[src/rtl/uart_pkg.sv]
// Shared definitions for the UART transmitter: FSM state encoding and default bit timing.
// Optional even-parity bit enabled by defining UART_TX_PARITY_EN.
package uart_pkg;

  localparam int CLKS_PER_BIT_DFLT = 434;  // 50 MHz / 115200 baud

  typedef enum logic [2:0] {
    IDLE   = 3'd0,
    START  = 3'd1,
    DATA   = 3'd2,
`ifdef UART_TX_PARITY_EN
    PARITY = 3'd3,
`endif
    STOP   = 3'd4
  } state_t;

endpackage

[src/rtl/uart_baud_cnt.sv]
// Bit-period counter: counts 0..CLKS_PER_BIT-1 and pulses o_tick on the last count.
// i_clr holds the count at zero so the first bit of a frame starts aligned.
module uart_baud_cnt
  import uart_pkg::*;
#(
  parameter int CLKS_PER_BIT = CLKS_PER_BIT_DFLT,
  parameter int CNT_W        = 9
) (
  input  logic Clk,
  input  logic Rst,
  input  logic i_clr,
  output logic o_tick
);

  logic [CNT_W-1:0] r_cnt;

  assign o_tick = (r_cnt == CNT_W'(CLKS_PER_BIT - 1));

  // NOTE: sequential state uses non-blocking assignments so every register samples pre-edge values.
  always_ff @(posedge Clk or negedge Rst) begin
    if (!Rst) begin
      r_cnt <= '0;
    end else if (i_clr || o_tick) begin
      r_cnt <= '0;
    end else begin
      r_cnt <= r_cnt + CNT_W'(1);
    end
  end

endmodule

[src/rtl/uart_tx.sv]
// UART transmitter, 8N1 by default; 8E1 when UART_TX_PARITY_EN is defined.
// A rising edge on DatLock while idle launches one frame; requests during a frame are dropped.
module uart_tx
  import uart_pkg::*;
#(
  parameter int CLKS_PER_BIT = CLKS_PER_BIT_DFLT,
  parameter int CNT_W        = 9
) (
  input  logic       Clk,
  input  logic       Rst,
  input  logic       DatLock,
  input  logic [7:0] SendDat,
  output logic       Avl,
  output logic       Txd
);

  state_t      r_state, w_state_nxt;
  logic [7:0]  r_shift, w_shift_nxt;
  logic [2:0]  r_idx,   w_idx_nxt;
  logic        r_prelock;
  logic        r_txd,   w_txd_nxt;
  logic        r_avl;
  logic        w_req;
  logic        w_tick;
  logic        w_clr;
`ifdef UART_TX_PARITY_EN
  logic        r_parity, w_parity_nxt;
`endif

  assign w_req = DatLock & ~r_prelock;
  assign w_clr = (r_state == IDLE);
  assign Avl   = r_avl;
  assign Txd   = r_txd;

  uart_baud_cnt #(
    .CLKS_PER_BIT (CLKS_PER_BIT),
    .CNT_W        (CNT_W)
  ) u_baud_cnt (
    .Clk    (Clk),
    .Rst    (Rst),
    .i_clr  (w_clr),
    .o_tick (w_tick)
  );

  // NOTE: every signal written here gets a default first, so no path leaves it unassigned (no latch).
  always_comb begin
    w_state_nxt  = r_state;
    w_shift_nxt  = r_shift;
    w_idx_nxt    = r_idx;
`ifdef UART_TX_PARITY_EN
    w_parity_nxt = r_parity;
`endif
    unique case (r_state)
      IDLE: begin
        if (w_req) begin
          w_state_nxt  = START;
          w_shift_nxt  = SendDat;
          w_idx_nxt    = 3'd0;
`ifdef UART_TX_PARITY_EN
          w_parity_nxt = ^SendDat;
`endif
        end
      end
      START: if (w_tick) w_state_nxt = DATA;
      DATA: begin
        if (w_tick) begin
          w_shift_nxt = r_shift >> 1;
          w_idx_nxt   = r_idx + 3'd1;
          if (r_idx == 3'd7) begin
`ifdef UART_TX_PARITY_EN
            w_state_nxt = PARITY;
`else
            w_state_nxt = STOP;
`endif
          end
        end
      end
`ifdef UART_TX_PARITY_EN
      PARITY: if (w_tick) w_state_nxt = STOP;
`endif
      STOP: if (w_tick) w_state_nxt = IDLE;
      default: w_state_nxt = IDLE;
    endcase

    // Line level is decoded from the next state so Txd changes on the same edge as the state.
    w_txd_nxt = 1'b1;
    unique case (w_state_nxt)
      START:   w_txd_nxt = 1'b0;
      DATA:    w_txd_nxt = w_shift_nxt[0];
`ifdef UART_TX_PARITY_EN
      PARITY:  w_txd_nxt = w_parity_nxt;
`endif
      default: w_txd_nxt = 1'b1;
    endcase
  end

  always_ff @(posedge Clk or negedge Rst) begin
    if (!Rst) begin
      r_state   <= IDLE;
      r_shift   <= '0;
      r_idx     <= '0;
      r_prelock <= 1'b0;
      r_txd     <= 1'b1;
      r_avl     <= 1'b1;
`ifdef UART_TX_PARITY_EN
      r_parity  <= 1'b0;
`endif
    end else begin
      r_state   <= w_state_nxt;
      r_shift   <= w_shift_nxt;
      r_idx     <= w_idx_nxt;
      r_prelock <= DatLock;
      r_txd     <= w_txd_nxt;
      r_avl     <= (w_state_nxt == IDLE);
`ifdef UART_TX_PARITY_EN
      r_parity  <= w_parity_nxt;
`endif
    end
  end

endmodule
[config.mk]
export PLATFORM = ihp-sg13g2
export DESIGN_NAME = uart_tx
export DESIGN_NICKNAME = d
export VERILOG_FILES = /design/src/rtl/uart_pkg.sv /design/src/rtl/uart_baud_cnt.sv /design/src/rtl/uart_tx.sv
export SDC_FILE = /design/constraint.sdc
export NUM_CORES = 1
export LEC_CHECK = 0
export BUFFER_PORTS_ARGS = -buffer_cell sg13g2_buf_1
export CORE_ASPECT_RATIO = 0.75
export CORE_MARGIN = 18
export CORE_UTILIZATION = 30
export CTS_BUF_LIST = sg13g2_buf_16
export CTS_CLUSTER_SIZE = 4
export DETAILED_ROUTE_END_ITERATION = 10
export GPL_TIMING_DRIVEN = 0
export PLACE_DENSITY_LB_ADDON = 0.15
export SLEW_MARGIN = 20
export SYNTH_ARGS = -nofsm -noshare
export SYNTH_HDL_FRONTEND = slang
export SYNTH_SLANG_ARGS = --single-unit
[constraint.sdc]
create_clock -name Clk -period 1.4 [get_ports Clk]
set_input_delay 0.07 -clock Clk [delete_from_list [all_inputs] [get_ports Clk]]
set_output_delay 0.07 -clock Clk [all_outputs]
set_load 0.01 [all_outputs]
==> out/metrics.csv, run 1 <==
stage;metric;value;unit
status;outcome;complete, no violations;
setup_path;cp-start-kind;flop;
sta;fin_crit_sh;90.0;%
die;io_pins;13;
sta;maxClockFrequency;794;MHz
sta;drv_fanout;0;
clocking;cts_max_level;2;
clocking;clk_latency;0.13;ns
logic_synthesis;ys_seq_elements;26;
route;drc;0;
die;core;7140;µm²
sta;tightest_slew;0.241;ns
logic_synthesis;synth_cell_types;27;
logic_synthesis;seq_area_frac_synth;56.8;%
place;routabilityCongestion;0.452;
setup_path;critical_path_class;reg2reg;
route;drt-total-wl;3480;µm
die;taps;0;
route;final_antenna_net_count;0;
setup_path;reg2reg_depth;7;
finish;synthToLayoutAreaGrowth;17.6;%
clocking;cts_tree;done;
logic_synthesis;netlist_area;2240;µm²
grt;grt-ovfl-total;0;
die;die_area;15100;µm²
logic_synthesis;synth_nets;140;
clocking;clock_tree.buffer_depth;2;
hold_path;min_path_cells;1;
setup_path;ff2ff_setup_slack;0.14;ns
die;initial_utilization;31.4;%
logic_synthesis;ys.warnings.count;1;
clocking;root_buffer;buf_16;
place;place_hpwl;2660;µm
clocking;cts_made_buffers;5;
route;post_drt_wl_per_cell;22.2;µm
setup_path;path_max_fanout;8;
finish;drive_above_1_share;11.5;%
finish;antenna_cells;0;
die;std_cell_rows;19;
sta;fin_crit;1.26;ns
sta;relSlewSlack;90.4;%
pwr;finalPower;2.29;mW
sta;drv_slew;0;
clocking;ctsHoldBuffers;0;
setup_path;worstReg2RegEnd;r_idx[2];
pwr;ir_worst_vdd;0.00527;V
grt;grt_first_pass_wirelength;5830;µm
setup_path;worstSetupEndpoint;r_idx[2];
grt;grt_pass1_vias;1003;
sta;finalSetupViolCount;0;
setup_path;critPathLaunch;u_baud_cnt.r_cnt[1];
logic_synthesis;avgSynthCellArea;17.4;µm²
route;vias;913;
sta;fin_worst_hold_slack;0.0303;ns
sta;tns;0;ns
route;first_pass_iters;4;
die;die_w;136;µm
route;via_per_inst;5.82;
route;wl_metal3;1700;µm
route;metal2_length;1760;µm
sta;rsz0062_at_grt;false;
sta;fin_skew;0.00169;ns
hold_path;min_path_type;in2reg;
place;portBuffers;12;
setup_path;required;1.40;ns
grt;track_usage;3.53;%
run;max_cap_viol_count;0;
clocking;cts.clk_slew.worst_paths;0.02;ns
logic_synthesis;syn_inst;129;
setup_path;end_kind;flop;
clocking;cts.sinks;26;
pwr;p_leak;294;nW
sta;hold_viol_final;0;
grt;grt_antenna_before_repair;0;
route;initialDrtViolationCount;43;
pwr;power_density;869;nW/µm²
finish;n_fill_cell;454;
grt;grt_max_degree;9;
setup_path;worstPathArrival;1.26;ns
setup_path;reg2reg_from;u_baud_cnt.r_cnt[1];
die;die_h;111;µm
route;dr_wl_metal4;16;µm
finish;final_nets;168;
-- power breakdown --
part	switching (mW)	internal, mW	total (mW)
clock network	0.218	0.524	0.743
logic	0.110	0.113	0.223
registers	0.0805	1.25	1.33
total	0.408	1.88	2.29
-- flip-flops by register name (all words and copies together) (netlist names) --
| register | cells |
|---|---|
| u_baud_cnt.r_cnt | 9 |
| r_shift | 8 |
| r_idx | 3 |
| r_state | 3 |
| Avl | 1 |
| Txd | 1 |
| r_prelock | 1 |
-- routing by layer --
layer   GRT usage, %  vias to the layer above  share of wire [%]
Metal1             -                      507                  -
Metal3          6.28                        5                 49
Metal4             0                        0               0.46
Metal5             0                        -                  0
Metal2          7.99                      401                 51
-- Yosys cell counts --
master	instances	area (µm²)
mux2_2	1	20.0
and2_1	2	18.1
nand2b_2	1	14.5
inv_1	14	76.2
xnor2_1	5	72.6
buf_1	1	7.26
buf_8	1	23.6
nand4_1	3	32.7
a22oi_1	8	86.8
xor2_1	3	43.5
nand3b_1	1	12.7
nand2_1	5	36.3
nor4_1	1	10.9
or3_1	1	12.7
buf_2	3	27.2
nor2b_1	2	18.1
nand2_2	1	10.9
nand3_1	3	27.2
a21oi_1	5	45.4
or2_2	1	10.9
o21ai_1	15	136
nor4_2	1	21.8
and2_2	1	10.9
dfrbpq_1	26	1270
nor2_1	14	102
nor3_1	3	27.2
nand2b_1	7	63.5
-- worst min-delay path by stage --
stage | slack (ns) | endpoint | start
after floorplan | 0.10 | r_prelock | DatLock
after global placement | 0.17 | r_prelock | DatLock
after detailed placement | 0.17 | r_prelock | DatLock
after CTS | 0.03 | r_prelock | DatLock
after global routing | 0.04 | r_prelock | DatLock
final | 0.03 | r_prelock | DatLock
-- kinds of logic after synthesis --
family / share of synthesized area, %
buffers and inverters: 5.99
muxes: 0.890
DFF: 56.8
xor gates and xnor gates: 5.18
and+or+nand+nor: 19.2
AOI/OAI and AO/OA: 12.0
-- worst max-delay path, stage by stage (launching register included) --
cell	delay, ns
dfrbpq_1	0.21
nand2b_1	0.12
nor4_2	0.22
and2_2	0.19
buf_8	0.08
buf_2	0.12
nand4_1	0.13
o21ai_1	0.05
-- cells in the final DEF (no fill, tap or decap), types with 2 or more instances in the layout --
cell type	count
o21ai_1	15
a22oi_1	8
nand2b_1	7
nand4_1	3
xor2_1	3
inv_1	16
dfrbpq_1	26
buf_1	19
nor2b_1	2
nand3_1	3
xnor2_1	5
buf_2	6
buf_16	5
nor3_1	3
nor2_1	14
and2_1	2
a21oi_1	5
nand2_1	5
-- through the flow --
stage	instance area [µm²]	instances	utilization (%)	setup WS, ns
6_report	2640	157	37.0	0.141
4_1_cts	2630	156	36.8	0.0564
2_1_floorplan	2240	129	-	0.402
5_1_grt	2640	157	37.0	0.0383
3_3_place_gp	2330	141	32.6	0.269
3_5_place_dp	2390	149	33.5	0.0711
-- layout make-up --
class | count | area, µm² | area share (%)
inverter | 14 | 76.2 | 2.89
clock buffer | 5 | 227 | 8.60
buffer | 5 | 58.1 | 2.20
timing repair buffer | 21 | 158 | 5.98
sequential | 26 | 1270 | 48.3
clock inverter | 2 | 10.9 | 0.413
multi-input combinational | 84 | 835 | 31.6
-- what timing repair did --
| action | CTS | global route |
|---|---|---|
| setup buffers | 0 | 1 |
| gates resized for setup | 0 | 2 |
| endpoints found under the setup margin | 0 | 5 |
Power figures use the tool's default switching activity.
==> run 2: changes to the inputs <==
MAX_ROUTING_LAYER = Metal4   (was not set)
==> run 2 against run 1 <==
  * Clock power is essentially flat
  * Combinational power barely moved
  * Clock skew barely moved
  * Highest routed layer unchanged
  * First-iteration DRC count down 9.3%
  * Utilization unchanged
  * Via count is 0.33% lower
  * Global-route usage up 1.4 points
==> out/metrics.csv, run 2 (synthesized netlist as in run 1, its figures left out) <==
stage;metric;value;unit
sta;tns;0;ns
setup_path;path_max_fanout;8;
clocking;clk_latency;0.13;ns
sta;tightest_slew;0.243;ns
pwr;power_density;869;nW/µm²
grt;grt_pass1_vias;1008;
grt;grt_antenna_before_repair;0;
finish;largest_reg_flops;9;
die;taps;0;
clocking;cts_max_level;2;
finish;synthToLayoutAreaGrowth;17.6;%
finish;final_common_cell;dfrbpq_1;
sta;fin_crit;1.26;ns
route;vias;910;
hold_path;min_path_type;in2reg;
grt;grt-ovfl-total;0;
place;routabilityCongestion;0.556;
finish;drive_above_1_share;11.5;%
pwr;ir_worst_vdd;0.00528;V
setup_path;reg2reg_from;u_baud_cnt.r_cnt[1];
sta;drv_slew;0;
sta;setup_ws;0.136;ns
grt;grt_max_degree;9;
grt;grt_first_pass_wirelength;5850;µm
clocking;clock_tree.buffer_depth;2;
pwr;finalPower;2.29;mW
route;dr_wl_metal4;21;µm
clocking;ctsHoldBuffers;0;
run;max_cap_viol_count;0;
setup_path;cp-start-kind;flop;
setup_path;critical_path_class;reg2reg;
die;die_h;111;µm
setup_path;worstPathArrival;1.27;ns
clocking;root_buffer;buf_16;
finish;regMostFlops;u_baud_cnt.r_cnt;
clocking;cts.clk_slew.worst_paths;0.02;ns
grt;track_usage;4.90;%
place;dp_cells;149;
finish;multiInputGateArea;835;µm²
sta;maxClockFrequency;791;MHz
route;first_pass_iters;4;
die;initial_utilization;31.4;%
route;via_per_inst;5.80;
clocking;cts.sinks;26;
sta;relSlewSlack;90.3;%
place;placed_area;2390;µm²
setup_path;path_cells;nand2b_1 > nor4_2 > and2_2 > buf_8 > buf_2 > nand4_1 > o21ai_1;
die;die_w;136;µm
route;metal2_length;1770;µm
setup_path;end_kind;flop;
route;drt-total-wl;3490;µm
place;place_hpwl;2660;µm
place;pre_cts_ws;0.0711;ns
route;top_layer_used;Metal4;
setup_path;critPathLaunch;u_baud_cnt.r_cnt[1];
finish;top_regs;u_baud_cnt.r_cnt: 9 flops, r_shift: 8 flops;
die;io_pins;13;
route;post_drt_wl_per_cell;22.2;µm
finish;fin_area;2640;µm²
sta;rsz0062_at_grt;false;
pwr;p_leak;294;nW
sta;drv_fanout;0;
clocking;cts_tree;done;
finish;mostFrequentLayoutCells;26 x dfrbpq_1, 19 x buf_1, 16 x inv_1, 15 x o21ai_1, 14 x nor2_1;
sta;finalSetupViolCount;0;
die;std_cell_rows;19;
die;core;7140;µm²
die;die_area;15100;µm²
setup_path;max_stage_delay;0.23;ns
setup_path;crit_slowest_cell;nor4_2;
place;portBuffers;12;
route;drc;0;
route;initialDrtViolationCount;39;
hold_path;hp-start;DatLock;
sta;fin_crit_sh;90.3;%
route;wl_metal3;1700;µm
finish;regArea;1270;µm²
finish;n_fill_cell;454;
finish;final_nets;168;
route;final_antenna_net_count;0;
finish;layoutNonFillerInstCount;157;
sta;fin_skew;0.00192;ns
clocking;cts_made_buffers;5;
finish;antenna_cells;0;
sta;hold_viol_final;0;
status;outcome;complete, no violations;
setup_path;required;1.40;ns
[run 2: path summary, 6_finish.rpt]
kind	cells after the start	endpoint	slack [ns]
max	7	r_idx[2]	0.14
min	1	r_prelock	0.03
max reg2reg	7	r_idx[2]	0.14
min reg2reg	2	r_shift[7]	0.30
max in group asynchronous	3	u_baud_cnt.r_cnt[4]	0.86
min in group asynchronous	3	r_shift[0]	0.42
[run 2: critical path, delay by kind of cell, from the launching register on]
family                 cells  cell delay [ns]
AOI/OAI and AO/OA          1             0.06
buffers and inverters      2             0.20
DFF                        1             0.21
and+or+nand+nor            4             0.67
[run 2: power by group]
part	switching (mW)	internal (mW)	total, mW
sequential	0.0808	1.25	1.33
combinational	0.109	0.113	0.223
clock	0.218	0.524	0.742
[run 2: layer usage]
metal	up-vias	GRT usage, %
Metal1	508	-
Metal3	6	6.28
Metal5	-	-
Metal2	396	8.02
Metal4	0	0
[run 2: what timing repair did]
item / 4_1_cts / 5_1_grt
setup endpoints to repair: 0 / 5
setup buffers: 0 / 1
endpoints found under the hold margin: 0 / 0
gates resized for setup: 0 / 2
[run 2: area by class of cell]
type	count	share of cell area, %
clock inverter	2	0.413
inverter	14	2.89
multi-input combinational	84	31.6
clock buffer	5	8.60
timing repair buffer	21	5.98
sequential	26	48.3
buffer	5	2.20
[run 2: per-stage QoR]
step / hold slack, ns / util [%]
finish: 0.0294 / 37.0
global route: 0.0355 / 37.0
CTS: 0.0255 / 36.8
detailed placement: 0.171 / 33.5
global placement: 0.166 / 32.6
floorplan: 0.102 / -
